This run uses the ASAP7 PDK with modified .lib files. The gates' delay, capacitance and power values were changed, so the results differ from those of the original ASAP7. The other PDK files (.lef, .gds, wire RC) are unchanged.

## src/rtl/ms_relay_pkg.sv

```systemverilog
// Shared types, mode constants and width helper for the master/slave sync relay.
package ms_relay_pkg;

  // Forwarding FSM: IDLE looks for a pending channel, SEND holds the beat until accepted
  typedef enum logic {
    IDLE = 1'b0,
    SEND = 1'b1
  } relayState_e;

  // Capture behaviour selectors for the MODE parameter
  localparam int MODE_LATCH = 0;
  localparam int MODE_ACC   = 1;

  // Channel index width, never narrower than one bit so a single-channel relay still has a port
  function automatic int chIdxWidth(input int numCh);
    return (numCh > 1) ? $clog2(numCh) : 1;
  endfunction

endpackage

```

## src/rtl/ms_rr_pick.sv

```systemverilog
// Combinational round-robin picker: finds the first set pend bit starting at rrPtr_i and wrapping.
module ms_rr_pick
  import ms_relay_pkg::*;
#(
  parameter int NUM_CH = 3,
  parameter int CH_W   = chIdxWidth(NUM_CH)
) (
  input  logic [NUM_CH-1:0] pend_i,
  input  logic [CH_W-1:0]   rrPtr_i,
  output logic              any_o,
  output logic [CH_W-1:0]   idx_o
);

  int              cand;
  logic [CH_W-1:0] candIdx;

  // Scan offsets from the far end down to zero so the candidate closest to rrPtr_i wins last
  always_comb begin
    any_o   = 1'b0;
    idx_o   = '0;
    cand    = 0;
    candIdx = '0;
    for (int off = NUM_CH - 1; off >= 0; off--) begin
      cand = int'(rrPtr_i) + off;
      if (cand >= NUM_CH) begin
        cand = cand - NUM_CH;
      end
      candIdx = CH_W'(cand);
      if (pend_i[candIdx]) begin
        any_o = 1'b1;
        idx_o = candIdx;
      end
    end
  end

endmodule

```

## src/rtl/ms_sync_relay.sv

```systemverilog
// N-channel relay: sync-qualified captures into per-channel registers, always visible on
// s_out_data, and forwarded one at a time round-robin on a valid/ready master stream.
module ms_sync_relay
  import ms_relay_pkg::*;
#(
  parameter int NUM_CH = 3,
  parameter int DATA_W = 32,
  parameter int MODE   = MODE_LATCH,
  parameter int OVF_W  = 8,
  localparam int CH_W  = chIdxWidth(NUM_CH)
) (
  input  logic                     clk,
  input  logic                     rst,
  input  logic [NUM_CH*DATA_W-1:0] s_in_data,
  input  logic [NUM_CH-1:0]        s_in_sync,
  output logic [NUM_CH*DATA_W-1:0] s_out_data,
  output logic [DATA_W-1:0]        m_out_data,
  output logic [CH_W-1:0]          m_out_ch,
  output logic                     m_out_valid,
  input  logic                     m_out_ready,
  output logic [NUM_CH*OVF_W-1:0]  ovf_cnt
);

  relayState_e                   state_q, state_d;
  logic [NUM_CH-1:0][DATA_W-1:0] chData_q, chData_d;
  logic [NUM_CH-1:0]             pend_q, pend_d;
  logic [NUM_CH-1:0][OVF_W-1:0]  ovf_q, ovf_d;
  logic [CH_W-1:0]               rrPtr_q, rrPtr_d;
  logic [DATA_W-1:0]             mData_q, mData_d;
  logic [CH_W-1:0]               mCh_q, mCh_d;
  logic                          mValid_q, mValid_d;

  logic                          pickAny;
  logic [CH_W-1:0]               pickIdx;
  logic                          loadSel;
  logic                          xferDone;
  logic [NUM_CH-1:0]             selVec;

  ms_rr_pick #(
    .NUM_CH (NUM_CH),
    .CH_W   (CH_W)
  ) u_pick (
    .pend_i  (pend_q),
    .rrPtr_i (rrPtr_q),
    .any_o   (pickAny),
    .idx_o   (pickIdx)
  );

  // FSM state register
  always_ff @(posedge clk or posedge rst) begin
    if (rst) begin
      state_q <= IDLE;
    end else begin
      state_q <= state_d;
    end
  end

  // FSM next state: leave IDLE when anything is pending, leave SEND once the beat is accepted
  always_comb begin
    state_d = state_q;
    case (state_q)
      IDLE:    if (pickAny) state_d = SEND;
      SEND:    if (m_out_ready) state_d = IDLE;
      default: state_d = IDLE;
    endcase
  end

  // FSM outputs: load a new beat from IDLE, retire the current beat from SEND
  always_comb begin
    loadSel  = 1'b0;
    xferDone = 1'b0;
    case (state_q)
      IDLE:    loadSel  = pickAny;
      SEND:    xferDone = m_out_ready;
      default: ;
    endcase
  end

  // One-hot of the channel being selected this cycle, used for pend clearing and overrun masking
  always_comb begin
    selVec = '0;
    if (loadSel) begin
      selVec[pickIdx] = 1'b1;
    end
  end

  // Per-channel capture, pending flags and saturating overrun counters; a sync always wins over
  // a same-cycle selection so the freshly captured value is still forwarded later
  always_comb begin
    chData_d = chData_q;
    pend_d   = pend_q;
    ovf_d    = ovf_q;
    for (int i = 0; i < NUM_CH; i++) begin
      if (s_in_sync[i]) begin
        if (MODE == MODE_ACC) begin
          chData_d[i] = chData_q[i] + s_in_data[i*DATA_W +: DATA_W];
        end else begin
          chData_d[i] = s_in_data[i*DATA_W +: DATA_W];
        end
        if (pend_q[i] && !selVec[i] && (ovf_q[i] != {OVF_W{1'b1}})) begin
          ovf_d[i] = ovf_q[i] + OVF_W'(1);
        end
        pend_d[i] = 1'b1;
      end else if (selVec[i]) begin
        pend_d[i] = 1'b0;
      end
    end
  end

  // Master beat: snapshot the pre-capture register on selection, advance the pointer on accept
  always_comb begin
    mData_d  = mData_q;
    mCh_d    = mCh_q;
    mValid_d = mValid_q;
    rrPtr_d  = rrPtr_q;
    if (loadSel) begin
      mData_d  = chData_q[pickIdx];
      mCh_d    = pickIdx;
      mValid_d = 1'b1;
    end
    if (xferDone) begin
      mValid_d = 1'b0;
      rrPtr_d  = (mCh_q == CH_W'(NUM_CH - 1)) ? '0 : mCh_q + CH_W'(1);
    end
  end

  // Datapath registers, all cleared asynchronously so a reset mid-beat drops valid at once
  always_ff @(posedge clk or posedge rst) begin
    if (rst) begin
      chData_q <= '0;
      pend_q   <= '0;
      ovf_q    <= '0;
      rrPtr_q  <= '0;
      mData_q  <= '0;
      mCh_q    <= '0;
      mValid_q <= 1'b0;
    end else begin
      chData_q <= chData_d;
      pend_q   <= pend_d;
      ovf_q    <= ovf_d;
      rrPtr_q  <= rrPtr_d;
      mData_q  <= mData_d;
      mCh_q    <= mCh_d;
      mValid_q <= mValid_d;
    end
  end

  assign s_out_data  = chData_q;
  assign ovf_cnt     = ovf_q;
  assign m_out_data  = mData_q;
  assign m_out_ch    = mCh_q;
  assign m_out_valid = mValid_q;

endmodule
```

## config.mk

```make
export PLATFORM = asap7
export DESIGN_NAME = ms_sync_relay
export DESIGN_NICKNAME = d
export VERILOG_FILES = /design/src/rtl/ms_relay_pkg.sv /design/src/rtl/ms_rr_pick.sv /design/src/rtl/ms_sync_relay.sv
export SDC_FILE = /design/constraint.sdc
export NUM_CORES = 1
export LEC_CHECK = 0
export BUFFER_PORTS_ARGS = -buffer_cell BUFx3_ASAP7_75t_R
export CORE_UTILIZATION = 50
export CORNER = TC
export CTS_CLUSTER_DIAMETER = 8
export CTS_CLUSTER_SIZE = 30
export DETAILED_ROUTE_END_ITERATION = 16
export PLACE_DENSITY = 0.83
export SLEW_MARGIN = 5
export SYNTH_ARGS = -nofsm -noshare
export SYNTH_HDL_FRONTEND = slang
export SYNTH_SLANG_ARGS = --single-unit
export TC_NLDM_LIB_FILES = /design/modified/asap7sc7p5t_AO_RVT_TT_nldm_211120.lib /design/modified/asap7sc7p5t_INVBUF_RVT_TT_nldm_220122.lib /design/modified/asap7sc7p5t_OA_RVT_TT_nldm_211120.lib /design/modified/asap7sc7p5t_SIMPLE_RVT_TT_nldm_211120.lib /design/modified/asap7sc7p5t_SEQ_RVT_TT_nldm_220123.lib
```

## constraint.sdc

```tcl
# times in ps, capacitances in fF
create_clock -name clk -period 1280 [get_ports clk]
set_clock_uncertainty 15 [all_clocks]
set_input_delay 256 -clock clk [delete_from_list [all_inputs] [get_ports clk]]
set_output_delay 256 -clock clk [all_outputs]
set_load 0.5 [all_outputs]
```

## asap7_excerpts/config.mk

```make
# Excerpt of asap7/config.mk
# A value set with ?= is a default, which the design's own settings replace.
export DONT_USE_CELLS          = *x1p*_ASAP7* *xp*_ASAP7*
export DONT_USE_CELLS          += SDF* ICG*
export MIN_ROUTING_LAYER       ?= M2
export MIN_CLK_ROUTING_LAYER   ?= M4
export MAX_ROUTING_LAYER       ?= M7
```

## asap7_excerpts/tech.lef

```lef
# Excerpt of asap7/lef/asap7_tech_1x_201209.lef
LAYER M1
  TYPE ROUTING ;
  DIRECTION VERTICAL ;
  PITCH 0.036 ;
  WIDTH 0.018 ;
END M1
LAYER M2
  TYPE ROUTING ;
  DIRECTION HORIZONTAL ;
  WIDTH 0.018 ;
  PITCH 0.045 0.036 ;
END M2
LAYER M3
  TYPE ROUTING ;
  DIRECTION VERTICAL ;
  PITCH 0.036 ;
  WIDTH 0.018 ;
END M3
LAYER M4
  TYPE ROUTING ;
  DIRECTION HORIZONTAL ;
  PITCH 0.048 ;
  WIDTH 0.024 ;
END M4
LAYER M5
  TYPE ROUTING ;
  DIRECTION VERTICAL ;
  PITCH 0.048 ;
  WIDTH 0.024 ;
END M5
LAYER M6
  TYPE ROUTING ;
  DIRECTION HORIZONTAL ;
  PITCH 0.064 ;
  WIDTH 0.032 ;
END M6
LAYER M7
  TYPE ROUTING ;
  DIRECTION VERTICAL ;
  PITCH 0.064 ;
  WIDTH 0.032 ;
  TYPE ROUTING ;
  DIRECTION VERTICAL ;
END M7
# Excerpt of asap7/lef/asap7sc7p5t_28_R_1x_220121a.lef
SITE asap7sc7p5t
  CLASS CORE ;
  SIZE 0.054 BY 0.270 ;
END asap7sc7p5t
```

## asap7_excerpts/setRC.tcl

```tcl
# Excerpt of asap7/setRC.tcl
# kohm/um and fF/um, for estimates until the routed wires are extracted.
set_layer_rc -layer M2 -resistance 4.62311E-02 -capacitance 1.84542E-01
set_layer_rc -layer M3 -resistance 3.63251E-02 -capacitance 1.53955E-01
set_layer_rc -layer M4 -resistance 2.03083E-02 -capacitance 1.89434E-01
set_layer_rc -layer M5 -resistance 1.93005E-02 -capacitance 1.71593E-01
set_layer_rc -layer M6 -resistance 1.18619E-02 -capacitance 1.76146E-01
set_layer_rc -layer M7 -resistance 1.25311E-02 -capacitance 1.47030E-01
set_wire_rc -signal -resistance 3.23151E-02 -capacitance 1.73323E-01
set_wire_rc -clock -resistance 5.13971E-02 -capacitance 1.44549E-01
```

## asap7_excerpts/modified/cells.lib

```liberty
/* modified .lib (not the original values) */
/* An excerpt, not the whole library; the values are the modified ones that the flow read. It holds,
   for a selection of cell families, the type with the most total area after synthesis of run 1. It
   also covers part of the worst setup path after synthesis of run 1. Some of that path's arcs have
   their delay table, with only the index points near the path's slews and loads. Where several
   tables fit an arc's edges, the slowest sets its delay; tables that set no delay on this path are
   left out. Further tables are examples, with their first few index points only. All files have the
   units and conditions of the first. Everything else is left out. */
/* /design/modified/asap7sc7p5t_AO_RVT_TT_nldm_211120.lib (modified) */
library (asap7sc7p5t_AO_RVT_TT_nldm_211120) {
  delay_model : table_lookup;
  capacitive_load_unit (1,ff);
  leakage_power_unit : "1pW";
  time_unit : "1ps";
  voltage_unit : "1V";
  nom_voltage : 0.7;
  lu_table_template (delay_template_7x7_x1) {
    variable_1 : input_net_transition;
    variable_2 : total_output_net_capacitance;
  }
  cell (AO21x1_ASAP7_75t_R) {
    area : 0.08748;
    leakage_power () {
      value : 90.9998;
    }
    pin (Y) {
      direction : output;
      function : "(A1 * A2) + (B)";
      max_capacitance : 46.08;
      timing () {
        related_pin : "A1";
        timing_sense : positive_unate;
        timing_type : combinational;
        cell_rise (delay_template_7x7_x1) {
          index_1 ("5, 10");
          index_2 ("0.72, 1.44");
          values ( \
            "16.1554, 19.3262", \
            "17.2288, 20.3982" \
          );
        }
      }
    }
    pin (A1) {
      direction : input;
      capacitance : 0.511543;
      rise_capacitance : 0.511543;
      fall_capacitance : 0.503681;
    }
    pin (A2) {
      direction : input;
      capacitance : 0.524418;
      rise_capacitance : 0.524418;
      fall_capacitance : 0.524041;
    }
    pin (B) {
      direction : input;
      capacitance : 0.525078;
      rise_capacitance : 0.519349;
      fall_capacitance : 0.525078;
    }
  }
}
/* /design/modified/asap7sc7p5t_INVBUF_RVT_TT_nldm_220122.lib (modified) */
library (asap7sc7p5t_INVBUF_RVT_TT_nldm_211120) {
  lu_table_template (delay_template_7x7_x1) {
    variable_1 : input_net_transition;
    variable_2 : total_output_net_capacitance;
  }
  cell (BUFx2_ASAP7_75t_R) {
    area : 0.0729;
    leakage_power () {
      value : 73.67;
    }
    pin (Y) {
      direction : output;
      function : "A";
      max_capacitance : 92.16;
      timing () {
        related_pin : "A";
        timing_sense : positive_unate;
        timing_type : combinational;
        cell_fall (delay_template_7x7_x1) {
          index_1 ("10, 20, 40, 80, 160");
          index_2 ("5.76, 11.52");
          values ( \
            "44.4414, 59.5402", \
            "49.9442, 65.2021", \
            "60.3809, 75.5405", \
            "75.0372, 90.3605", \
            "95.4149, 111.125" \
          );
        }
      }
    }
    pin (A) {
      direction : input;
      capacitance : 0.571679;
      rise_capacitance : 0.571679;
      fall_capacitance : 0.571626;
    }
  }
  cell (INVx1_ASAP7_75t_R) {
    area : 0.04374;
    leakage_power () {
      value : 26.091;
    }
    pin (Y) {
      direction : output;
      function : "!A";
      max_capacitance : 46.08;
      timing () {
        related_pin : "A";
        timing_sense : negative_unate;
        timing_type : combinational;
        cell_fall (delay_template_7x7_x1) {
          index_1 ("5, 10");
          index_2 ("1.44, 2.88, 5.76");
          values ( \
            "9.15188, 14.2551, 24.4418", \
            "11.074, 16.1721, 26.3226" \
          );
        }
      }
    }
    pin (A) {
      direction : input;
      capacitance : 0.638526;
      rise_capacitance : 0.638526;
      fall_capacitance : 0.638236;
    }
  }
}
/* /design/modified/asap7sc7p5t_OA_RVT_TT_nldm_211120.lib (modified) */
library (asap7sc7p5t_OA_RVT_TT_nldm_211120) {
  lu_table_template (delay_template_7x7_x1) {
    variable_1 : input_net_transition;
    variable_2 : total_output_net_capacitance;
  }
  power_lut_template (power_template_7x7_x1) {
    variable_1 : input_transition_time;
    variable_2 : total_output_net_capacitance;
  }
  cell (OA21x2_ASAP7_75t_R) {
    area : 0.10206;
    leakage_power () {
      value : 103.137;
    }
    pin (Y) {
      direction : output;
      function : "(A1 * B) + (A2 * B)";
      max_capacitance : 92.16;
      timing () {
        related_pin : "B";
        timing_sense : positive_unate;
        timing_type : combinational;
        when : "(A1 * !A2)";
        cell_rise (delay_template_7x7_x1) {
          index_1 ("10, 20, 40");
          index_2 ("1.44, 2.88");
          values ( \
            "32.121, 37.2674", \
            "35.3254, 40.4635", \
            "41.0133, 46.2139" \
          );
        }
      }
      internal_power () {
        related_pin : "B";
        when : "(!A1 * A2)";
        rise_power (power_template_7x7_x1) {
          index_1 ("5, 10, 20");
          index_2 ("1.44, 2.88, 5.76");
          values ( \
            "0.151036, 0.158335, 0.16574", \
            "0.147816, 0.154895, 0.162489", \
            "0.144177, 0.147455, 0.155703" \
          );
        }
      }
    }
    pin (A1) {
      direction : input;
      capacitance : 0.565778;
      rise_capacitance : 0.558088;
      fall_capacitance : 0.565778;
    }
    pin (A2) {
      direction : input;
      capacitance : 0.596589;
      rise_capacitance : 0.595602;
      fall_capacitance : 0.596589;
    }
    pin (B) {
      direction : input;
      capacitance : 0.584107;
      rise_capacitance : 0.584107;
      fall_capacitance : 0.576413;
    }
  }
}
/* /design/modified/asap7sc7p5t_SIMPLE_RVT_TT_nldm_211120.lib (modified) */
library (asap7sc7p5t_SIMPLE_RVT_TT_nldm_211120) {
  lu_table_template (delay_template_7x7_x1) {
    variable_1 : input_net_transition;
    variable_2 : total_output_net_capacitance;
  }
  power_lut_template (power_template_7x7_x1) {
    variable_1 : input_transition_time;
    variable_2 : total_output_net_capacitance;
  }
  cell (AND4x1_ASAP7_75t_R) {
    area : 0.10206;
    leakage_power () {
      value : 50.6703;
    }
    pin (Y) {
      direction : output;
      function : "(A * B * C * D)";
      max_capacitance : 46.08;
      timing () {
        related_pin : "A";
        timing_sense : positive_unate;
        timing_type : combinational;
        cell_rise (delay_template_7x7_x1) {
          index_1 ("5, 10, 20");
          index_2 ("0.72, 1.44, 2.88");
          values ( \
            "28.5295, 32.9981, 40.5599", \
            "29.7523, 34.2591, 41.7652", \
            "32.5831, 37.0469, 44.583" \
          );
        }
      }
    }
    pin (A) {
      direction : input;
      capacitance : 0.517319;
      rise_capacitance : 0.516313;
      fall_capacitance : 0.517319;
    }
    pin (B) {
      direction : input;
      capacitance : 0.480693;
      rise_capacitance : 0.480693;
      fall_capacitance : 0.470817;
    }
    pin (C) {
      direction : input;
      capacitance : 0.477894;
      rise_capacitance : 0.477894;
      fall_capacitance : 0.466398;
    }
    pin (D) {
      direction : input;
      capacitance : 0.493968;
      rise_capacitance : 0.493968;
      fall_capacitance : 0.482678;
    }
  }
  cell (NAND2x1_ASAP7_75t_R) {
    area : 0.08748;
    leakage_power () {
      value : 68.4266;
    }
    pin (Y) {
      direction : output;
      function : "(!A) + (!B)";
      max_capacitance : 46.08;
      timing () {
        related_pin : "A";
        timing_sense : negative_unate;
        timing_type : combinational;
        cell_rise (delay_template_7x7_x1) {
          index_1 ("40, 80");
          index_2 ("0.72, 1.44");
          values ( \
            "21.7581, 25.8267", \
            "29.775, 35.5444" \
          );
        }
      }
      internal_power () {
        related_pin : "B";
        rise_power (power_template_7x7_x1) {
          index_1 ("5, 10, 20");
          index_2 ("0.72, 1.44, 2.88");
          values ( \
            "0.180322, 0.187495, 0.193305", \
            "0.173228, 0.178848, 0.185349", \
            "0.166211, 0.170487, 0.176964" \
          );
        }
      }
    }
    pin (A) {
      direction : input;
      capacitance : 1.04959;
      rise_capacitance : 1.04959;
      fall_capacitance : 1.01121;
    }
    pin (B) {
      direction : input;
      capacitance : 1.04975;
      rise_capacitance : 1.04817;
      fall_capacitance : 1.04975;
    }
  }
  cell (NOR2x1_ASAP7_75t_R) {
    area : 0.08748;
    leakage_power () {
      value : 41.0314;
    }
    pin (Y) {
      direction : output;
      function : "(!A * !B)";
      max_capacitance : 46.08;
      timing () {
        related_pin : "A";
        timing_sense : negative_unate;
        timing_type : combinational;
        cell_rise (delay_template_7x7_x1) {
          index_1 ("5, 10");
          index_2 ("0.72, 1.44, 2.88");
          values ( \
            "9.4011, 12.243, 17.8417", \
            "10.9242, 13.7885, 19.4163" \
          );
        }
      }
    }
    pin (A) {
      direction : input;
      capacitance : 1.04141;
      rise_capacitance : 1.00229;
      fall_capacitance : 1.04141;
    }
    pin (B) {
      direction : input;
      capacitance : 1.05787;
      rise_capacitance : 1.05787;
      fall_capacitance : 1.0553;
    }
  }
  cell (OR4x1_ASAP7_75t_R) {
    area : 0.10206;
    leakage_power () {
      value : 42.6369;
    }
    pin (Y) {
      direction : output;
      function : "(A) + (B) + (C) + (D)";
      max_capacitance : 46.08;
      timing () {
        related_pin : "A";
        timing_sense : positive_unate;
        timing_type : combinational;
        cell_rise (delay_template_7x7_x1) {
          index_1 ("5, 10");
          index_2 ("0.72, 1.44, 2.88");
          values ( \
            "19.8399, 24.3464, 32.9062", \
            "22.3314, 26.8166, 35.3844" \
          );
        }
      }
    }
    pin (A) {
      direction : input;
      capacitance : 0.51271;
      rise_capacitance : 0.51271;
      fall_capacitance : 0.509548;
    }
    pin (B) {
      direction : input;
      capacitance : 0.474595;
      rise_capacitance : 0.465324;
      fall_capacitance : 0.474595;
    }
    pin (C) {
      direction : input;
      capacitance : 0.471088;
      rise_capacitance : 0.461845;
      fall_capacitance : 0.471088;
    }
    pin (D) {
      direction : input;
      capacitance : 0.48782;
      rise_capacitance : 0.477121;
      fall_capacitance : 0.48782;
    }
  }
  cell (TIEHIx1_ASAP7_75t_R) {
    area : 0.04374;
    leakage_power () {
      value : 0.63132;
    }
    pin (H) {
      direction : output;
      function : "1";
    }
  }
  cell (XNOR2x2_ASAP7_75t_R) {
    area : 0.16038;
    leakage_power () {
      value : 175.037;
    }
    pin (Y) {
      direction : output;
      function : "(A * B) + (!A * !B)";
      max_capacitance : 92.16;
      timing () {
        related_pin : "A";
        timing_sense : positive_unate;
        timing_type : combinational;
        when : "B";
        cell_rise (delay_template_7x7_x1) {
          index_1 ("5, 10, 20");
          index_2 ("1.44, 2.88");
          values ( \
            "26.366, 30.8157", \
            "27.7562, 32.2053", \
            "30.463, 34.8973" \
          );
        }
      }
    }
    pin (A) {
      direction : input;
      capacitance : 0.904569;
      rise_capacitance : 0.900605;
      fall_capacitance : 0.904569;
    }
    pin (B) {
      direction : input;
      capacitance : 0.874524;
      rise_capacitance : 0.874524;
      fall_capacitance : 0.777266;
    }
  }
}
/* /design/modified/asap7sc7p5t_SEQ_RVT_TT_nldm_220123.lib (modified) */
library (asap7sc7p5t_SEQ_RVT_TT_nldm_220123) {
  lu_table_template (delay_template_7x7) {
    variable_1 : input_net_transition;
    variable_2 : total_output_net_capacitance;
  }
  power_lut_template (passive_power_template_7x1) {
    variable_1 : input_transition_time;
  }
  cell (DFFASRHQNx1_ASAP7_75t_R) {
    area : 0.37908;
    leakage_power () {
      value : 193.332;
    }
    pin (QN) {
      direction : output;
      function : "IQN";
      max_capacitance : 46.08;
      timing () {
        related_pin : "CLK";
        timing_sense : non_unate;
        timing_type : rising_edge;
        cell_rise (delay_template_7x7) {
          index_1 ("5, 10");
          index_2 ("0.72, 1.44");
          values ( \
            "61.5432, 67.7671", \
            "63.6128, 69.8347" \
          );
        }
      }
    }
    pin (CLK) {
      direction : input;
      capacitance : 0.384206;
      rise_capacitance : 0.384206;
      fall_capacitance : 0.38271;
      internal_power () {
        when : "(!D * !RESETN * !SETN * !QN)";
        rise_power (passive_power_template_7x1) {
          index_1 ("5, 10");
          values ( \
            "0.293715, 0.290519" \
          );
        }
      }
    }
    pin (D) {
      direction : input;
      capacitance : 0.466194;
      rise_capacitance : 0.466194;
      fall_capacitance : 0.463767;
    }
    pin (RESETN) {
      direction : input;
      capacitance : 0.614026;
      rise_capacitance : 0.614026;
      fall_capacitance : 0.611979;
    }
    pin (SETN) {
      direction : input;
      capacitance : 0.895944;
      rise_capacitance : 0.894109;
      fall_capacitance : 0.895944;
    }
    ff (IQN,IQNN) {
      clear : "!SETN";
      clocked_on : "CLK";
      next_state : "!D";
      preset : "!RESETN";
    }
  }
}
```

(results with the modified .lib)
# Word-level counts from Yosys, hierarchy flattened
# Cells that the tools add are included.
# Widths: inputs -> output; s select.
dict set report totals {
  regBits 161
  out_inout_bits 155
}
dict set report classes {
  n_addsub 9
  order_cmp 8
  eq_ne 4
  muxes 34
  bitwise_logic 1
  n_reduce_logical 17
}
# op n
set op_table {}
lappend op_table {{$bmux 32 s2} 1}
lappend op_table {{$mux 32} 1}
lappend op_table {{$add 8x1->8 const B} 3}
lappend op_table {{$ne 8x8->1 const B} 3}
lappend op_table {{$mux 1} 19}
lappend op_table {{$mux 2} 7}
lappend op_table {{$lt 2x3->1 const B} 4}
lappend op_table {{$reduce_bool 2->1} 4}
lappend op_table {{$logic_and 1x1->1} 7}
lappend op_table {{$bmux 1 s2} 3}
lappend op_table {{$ge 3x2->1 const B} 2}
lappend op_table {{$reduce_and 2->1} 3}
lappend op_table {{$sub 2x1->2 const B} 2}
lappend op_table {{$add 2x1->3 const B} 1}
lappend op_table {{$add 2x2->3 const B} 1}
lappend op_table {{$logic_not 1->1} 3}
lappend op_table {{$mux 3} 1}
lappend op_table {{$add 2x1->2 const B} 1}
lappend op_table {{$demux 1 s2} 1}
lappend op_table {{$eq 2x2->1 const B} 1}
lappend op_table {{$ge 2x1->1 const B} 1}
lappend op_table {{$ge 2x2->1 const B} 1}
lappend op_table {{$pmux 1 s2} 1}
lappend op_table {{$sub 2x2->2 const B} 1}
lappend op_table {{$not 1->1} 1}

# Depth between registers and ports, before layout
# Gate-level depths: netlist of run 1.
dict set report depth {
  ltp_word 17
  depth_mapped 7
  ltp_nobuf 5
}

# By module
# A second synthesis of run 1 with hierarchy kept.
dict set report hier_totals {
  hier_cells 783
  hier_area_um2 113.418
}
# module instances cells_per_inst area_each_um2 seq_area_each_um2
set modules_own_cells {}
lappend modules_own_cells {ms_sync_relay 1 774 112.572 61.032}
lappend modules_own_cells {ms_rr_pick 1 9 0.846 0.000}

# Worst setup path before layout of run 1
# Ideal clock, no wire load.
dict set report synth_timing {
  kind {input-to-reg}
  startpoint {input s_in_sync[0]}
  endpoint {register chData_q (netlist bit s_out_data[6])}
  setup_time_ps 26.2
  arrival_time_ps 451.4
  slack_ps 787.4
  stages 5
  n_path_buf 2
  cell_sequence {INVx1 -> BUFx2 -> BUFx2 -> NAND2x1 -> OA21x2}
}
# item line_no
set synth_lines {}
lappend synth_lines {{start, declared} ms_sync_relay.sv:15} ;# input logic [NUM_CH-1:0] s_in_sync,
lappend synth_lines {{end signal, assigned} ms_sync_relay.sv:138} ;# chData_q <= chData_d;
lappend synth_lines {{end, declared} ms_sync_relay.sv:25} ;# logic [NUM_CH-1:0][DATA_W-1:0] chData_q, chData_d;

# Worst setup path after layout of run 1
dict set report layout_timing {
  startpoint {register pend_q[0]}
  endpoint {register mData_q[0], in the netlist m_out_data[0]}
}
dict set report layout_between {
  elab_chain_len 7
  word_cells_on_any_way 15
  cone_classes {15 x mux}
}
# item line_no
set layout_lines {}
lappend layout_lines {{start, declared} ms_sync_relay.sv:26} ;# logic [NUM_CH-1:0] pend_q, pend_d;
lappend layout_lines {{start signal, assigned} ms_sync_relay.sv:139} ;# pend_q <= pend_d;
lappend layout_lines {{$bmux 1 s2} ms_rr_pick.sv:29} ;# if (pend_i[candIdx]) begin
lappend layout_lines {{$mux 1 (implied by the code)} ms_rr_pick.sv:29}
lappend layout_lines {{$mux 2 (3 in series)} ms_rr_pick.sv:29}
lappend layout_lines {{$bmux 32 s2} ms_sync_relay.sv:117} ;# mData_d = chData_q[pickIdx];
lappend layout_lines {{$mux 32 (implied by the code)} ms_sync_relay.sv:117}
lappend layout_lines {{end signal, assigned} ms_sync_relay.sv:142} ;# mData_q <= mData_d;
lappend layout_lines {{end, declared} ms_sync_relay.sv:29} ;# logic [DATA_W-1:0] mData_q, mData_d;
# Several ways; a longest one is shown, not always the timed one. The select of a mux whose other input is x is not followed.
# A chain may end at the register's enable or synchronous reset.

# The excerpt's cells in the synthesized netlist of run 1
# lib_cell n total_area_um2
set synth_cell_usage {}
lappend synth_cell_usage {DFFASRHQNx1 161 61.032}
lappend synth_cell_usage {OA21x2 101 10.308}
lappend synth_cell_usage {NAND2x1 104 9.098}
lappend synth_cell_usage {INVx1 198 8.661}
lappend synth_cell_usage {XNOR2x2 15 2.406}
lappend synth_cell_usage {BUFx2 29 2.114}
lappend synth_cell_usage {OR4x1 8 0.816}
lappend synth_cell_usage {NOR2x1 6 0.525}
lappend synth_cell_usage {AND4x1 5 0.510}
lappend synth_cell_usage {AO21x1 5 0.437}
lappend synth_cell_usage {TIEHIx1 1 0.044}
lappend synth_cell_usage {{types not in the excerpt (18)} 121 15.688}
lappend synth_cell_usage {total 754 111.639}

# Cell delays on the worst setup path before layout of run 1
# Ideal clock, no wire load.
dict set report synth_launch {
  kind {input-to-reg}
  input_arrival_ps 256.0
}
# lib_cell pins edge_in_out input_slew_ps output_load_fF arc_delay_ps out_arrival_ps
set synth_path_arcs {}
lappend synth_path_arcs {INVx1 {A to Y} {rise to fall} 0.0 2.01 9.3 265.3}
lappend synth_path_arcs {BUFx2 {A to Y} {fall to fall} 16.0 7.91 53.4 318.7}
lappend synth_path_arcs {BUFx2 {A to Y} {fall to fall} 47.9 10.11 74.8 393.5}
lappend synth_path_arcs {NAND2x1 {A to Y} {fall to rise} 60.0 0.58 24.8 418.3}
lappend synth_path_arcs {OA21x2 {B to Y} {rise to rise} 24.4 0.47 33.1 451.4}
dict set report synth_path_end {
  arrival_time_ps 451.4
  required_ps 1238.8
  slack_ps 787.4
}

(results with the modified .lib)
==> flow_metrics.tcl, run 1 <==
set metrics [dict create \
    tritoncts "done" \
    cp_slowest_cell "OA21x2" \
    insertedDiodeCount 0 \
    crit_chain "NAND2x1, OA21x2, NAND2x1, BUFx3, OA222x2, OAI21x1" \
    cp_data_required_time_ps 1377 \
    firstDrtPassIters 3 \
    yosysWarnings 1 \
    finalSetupTns_ps 0 \
    hold_violations 0 \
    path_clk_slew_ps 26 \
    globalRoute.totalOverflow 0 \
    wl_m2_um 844 \
    postSynthCellCount 754 \
    cp_num_buf_inv 1 \
    cts_buffers 17 \
    max_freq_ghz 1.71 \
    core-area_um2 221 \
    arrival_ps 684 \
    power_mw 0.503 \
    cts_setup_buffers 0 \
    ctsHoldBuffers 0 \
    netlist_area_um2 112 \
    seq_area_um2 61.0 \
    cp-start-kind "flip-flop" \
    violations "slew limit" \
    cpPeakStageDelay_ps 121 \
    seq_area_frac_synth_pct 54.7 \
    placementRows 55 \
    grt_max_degree 98 \
    drc 0 \
    min_period_over_period_pct 45.8 \
    layout_common_cells "BUFx3, INVx1, DFFASRHQNx1, TIEHIx1, NAND2x1" \
    end_kind "flip-flop" \
    routed_wl_mm 2.54 \
    clock_sinks 161 \
    crit_type "reg2reg" \
    antenna_left 0 \
    hold_class "reg2reg" \
    ios 257 \
    ys_ff_latch 161 \
    min_period_ps 586 \
    max_cap_violations 0 \
    syn_to_final_growth_pct 31.4 \
    die_h_um 16.9 \
    cts_buffer_depth 2 \
    wl_m3_mm 1.22 \
    power_density_nw_per_um2 3430 \
    critPathTopFamily "compound AO/OA/AOI/OAI gates" \
    grt_pass1_vias 7766 \
    final_common_cell "BUFx3" \
    cts-root-buf "BUFx4" \
    die_w_um 16.9 \
    leakage_nw 61.0 \
    globalplace.congestion 0.556 \
    viasPerCell 6.49 \
    drive_gt1_share_pct 39.4 \
    startpoint "pend_q[0]$_DFFE_PP0P_" \
    post-dp-hpwl_mm 1.89 \
    syn_area_per_cell_um2 0.148 \
    grt_pass1_wl_mm 3.92 \
    cts_max_level 4 \
    vias 8304 \
    yosysUniqueCellTypes 29 \
    cts_resized 0 \
    nFillCells 1148 \
    port_buffers 256 \
    insertion_delay_ps 143 \
    fin_cells 1280 \
    grtUsageTotal_pct 10.7 \
    dp.cells 1248 \
    peakVddDrop_mv 1.12 \
    setup_viol 0 \
    m4_length_um 331 \
    relSlewSlack_pct -0.703 \
    status "finished, violations left" \
    multiInputGateArea_um2 38.6 \
    nets 1259 \
    r2r_start "pend_q[0]$_DFFE_PP0P_" \
    drt_iter0_drc 206 \
    min_from "ovf_cnt[7]$_DFFE_PP0P_" \
    rsz0062_at_grt "false" \
    final_max_slew_viol_count 9 \
    avgRoutedWirePerCell_um 1.99 \
    cp_max_fo 36 \
    die-area_um2 287 \
    worst_slew_pin_slew_ps 322 \
    start_util_pct 50.4 \
    cpMostUsedCell "NAND2x1" \
]
-- metrics by stage --
stage | utilization (%) | hold slack (ps) | cell area, µm² | setup slack, ps
floorplan | - | 48.6 | 119 | 621
global placement | 64.0 | 50.8 | 142 | 671
detailed placement | 64.0 | 53.4 | 142 | 664
CTS | 66.3 | 52.8 | 147 | 694
global route | 66.3 | 55.2 | 147 | 668
finish | 66.3 | 52.9 | 147 | 694
-- synth_stat cells, drive strengths merged --
master       n  area share (%)
AND2         2            0.16
AND3         2            0.16
AND4         5            0.46
AND5         2            0.21
AO21         5            0.39
AOI21        3            0.31
AOI211       1            0.16
AOI221       1            0.18
BUF         39             2.9
DFFASRHQN  161              55
INV        199             7.8
NAND2      104             8.1
NAND3        2            0.29
NOR2         6            0.47
OA21       101             9.2
OA211        3            0.31
OA22         2            0.26
OA222       32             5.0
OAI21       38             4.0
OR2          7            0.55
OR3          9            0.71
OR4          8            0.73
OR5          5            0.52
TIEHI        1           0.039
XNOR2       16             2.3
-- registers in the layout, summed over array words and instances (netlist names) --
register     flops
m_out_ch         2
s_out_data      96
m_out_valid      1
state_q          1
pend_q           3
m_out_data      32
rrPtr_q          2
ovf_cnt         24
-- routing by layer --
metal / track usage [%] / up-vias / share of wire (%)
M6: 0 / 2 / 0
M2: 24.2 / 4478 / 33
M3: 21.2 / 636 / 48
M7: 0 / - / 0
M1: - / 3028 / -
M4: 3.44 / 158 / 13
M5: 4.06 / 2 / 5.9
-- layout make-up --
type,count,area share (%)
Clock buffer,22,2.78
Inverter,199,5.99
Tie cell,161,4.80
Timing Repair Buffer,263,15.7
Clock inverter,10,0.616
Sequential cell,161,41.6
Tap cell,110,2.19
Multi-Input combinational cell,354,26.3
-- logic make-up after synthesis --
logic type	synth area share [%]
other cells	0.0392
simple gates	12.4
xor+xnor	2.31
compound gates	19.8
flops	54.7
buf+inv	10.7
-- final timing paths --
check	endpoint	slack [ps]	cells after the start
setup / recovery	m_out_data[0]$_DFFE_PP0P_	694	6
hold reg to reg	ovf_cnt[7]$_DFFE_PP0P_	53	1
max in group asynchronous	s_out_data[88]$_DFFE_PP0P_	858	3
hold / removal	ovf_cnt[7]$_DFFE_PP0P_	53	1
setup reg to reg	m_out_data[0]$_DFFE_PP0P_	694	6
min in group asynchronous	s_out_data[90]$_DFFE_PP0P_	112	2
-- power breakdown --
| part | internal (mW) | switching [mW] |
|---|---|---|
| Combinational | 0.0856 | 0.0716 |
| Sequential | 0.198 | 0.0286 |
| Clock | 0.0640 | 0.0550 |
Power figures use the tool's default switching activity.
==> run 2: changes to the inputs <==
clock period = 580 ps   (was 1280 ps; I/O delays follow)
(results with the modified .lib)
==> flow_metrics.tcl, run 2 (synthesis gave the netlist of run 1 again) <==
set metrics [dict create \
    globalRoute.totalOverflow 0 \
    hold_ws_ps 18.9 \
    relSlewSlack_pct 36.3 \
    path_clk_slew_ps 27 \
    clock_sinks 161 \
    drc 0 \
    power_density_nw_per_um2 7370 \
    m4_length_um 372 \
    cp_num_buf_inv 1 \
    setup_viol 0 \
    final_common_cell "BUFx3" \
    max_freq_ghz 2.05 \
    path_depth 5 \
    power_mw 1.14 \
    rsz0062_at_grt "false" \
    antenna_left 0 \
    finalSetupTns_ps 0 \
    cp_slowest_cell "OR3x1" \
    wl_m2_um 882 \
    grt_pass1_wl_mm 4.26 \
    port_buffers 256 \
    cts_resized 0 \
    drt_iter0_drc 149 \
    drive_gt1_share_pct 44.3 \
    fin_cells 1383 \
    hold_class "in2reg" \
    min_period_over_period_pct 84.1 \
    die-area_um2 287 \
    holdPathStages 3 \
    grtUsageTotal_pct 11.6 \
    max_cap_violations 0 \
    insertion_delay_ps 143 \
    wl_m3_mm 1.36 \
    regToRegSetupSlack_ps 92 \
    cp_data_required_time_ps 678 \
    nets 1362 \
    avgRoutedWirePerCell_um 2.00 \
    ios 257 \
    cts_max_level 4 \
    leakage_nw 65.8 \
    globalplace.congestion 0.559 \
    hold_violations 0 \
    dp.cells 1253 \
    nFillCells 1086 \
    cts_buffers 17 \
    cts_buffer_depth 2 \
    routed_wl_mm 2.76 \
    die_h_um 16.9 \
    seq_area_um2 61.0 \
    grt_max_degree 83 \
    placementRows 55 \
    cts-root-buf "BUFx4" \
    firstDrtPassIters 3 \
    end_kind "flip-flop" \
    crit_type "reg2reg" \
    critPathTopFamily "simple AND/OR/NAND/NOR gates" \
    crit_chain "OR2x2, OA211x2, OR3x1, BUFx6f, OAI21x1" \
    final_max_slew_viol_count 0 \
    cp_max_fo 12 \
    min_period_ps 488 \
    reg2reg_depth 5 \
    peakVddDrop_mv 2.91 \
    post-dp-hpwl_mm 1.97 \
    status "finished, final reports clean" \
    syn_to_final_growth_pct 38.9 \
    viasPerCell 6.46 \
    die_w_um 16.9 \
    vias 8941 \
    layout_common_cells "BUFx3, INVx1, DFFASRHQNx1, TIEHIx1, NAND2x1" \
    worst_slew_pin_slew_ps 204 \
    multiInputGateArea_um2 38.6 \
    arrival_ps 586 \
    start_util_pct 50.4 \
    grt_pass1_vias 8240 \
    tritoncts "done" \
    largest_reg_flops 96 \
    cp-start-kind "flip-flop" \
    insertedDiodeCount 0 \
    cpPeakStageDelay_ps 108 \
    core-area_um2 221 \
]
[run 2: worst paths after layout]
path                                   startpoint                          to
setup / recovery            pend_q[0]$_DFFE_PP0P_   m_out_data[4]$_DFFE_PP0P_
hold / removal                      s_in_data[12]  s_out_data[12]$_DFFE_PP0P_
setup reg to reg            pend_q[0]$_DFFE_PP0P_   m_out_data[4]$_DFFE_PP0P_
hold reg to reg            ovf_cnt[7]$_DFFE_PP0P_      ovf_cnt[7]$_DFFE_PP0P_
max in group asynchronous                     rst  s_out_data[24]$_DFFE_PP0P_
min in group asynchronous                     rst  s_out_data[91]$_DFFE_PP0P_
[run 2: tightest hold or removal path, delay by kind of cell]
| kind | cells | cell delay [ps] |
|---|---|---|
| buffers and inverters | 2 | 50 |
| AO/OA/AOI/OAI | 1 | 32 |
[run 2: final cells by class]
type	instances	share of cell area, %
clock buffer	22	2.90
clock inverter	10	0.545
tie	161	4.54
sequential	161	39.4
timing repair buffer	366	20.0
inverter	199	5.67
tap	110	2.07
multi-input combinational	354	24.9
[run 2: repair_timing]
action / CTS / global route
endpoints found under the setup margin: 0 / 0
setup buffers: 0 / 0
hold endpoints to repair: 117 / 2
hold buffers: 96 / 2
[run 2: metal layers]
metal / share of wire, % / up-vias / track usage, %
M4: 13 / 161 / 4.11
M5: 5.2 / 4 / 3.70
M7: 0 / - / 0
M6: 0 / 2 / 0
M1: - / 3233 / -
M3: 49 / 741 / 23.6
M2: 32 / 4800 / 25.6
[run 2: stage by stage]
| step | utilization (%) | worst slack [ps] | cell area [µm²] |
|---|---|---|---|
| floorplan | - | 60.9 | 119 |
| global placement | 64.4 | 105 | 143 |
| detailed placement | 64.4 | 101 | 143 |
| CTS | 70.0 | 92.0 | 155 |
| global route | 70.0 | 76.0 | 155 |
| finish | 70.0 | 92.2 | 155 |
[run 2: where the power goes]
group	internal [mW]	switching [mW]
Sequential	0.436	0.0663
Combinational	0.199	0.162
Clock	0.156	0.123
Total	0.792	0.351
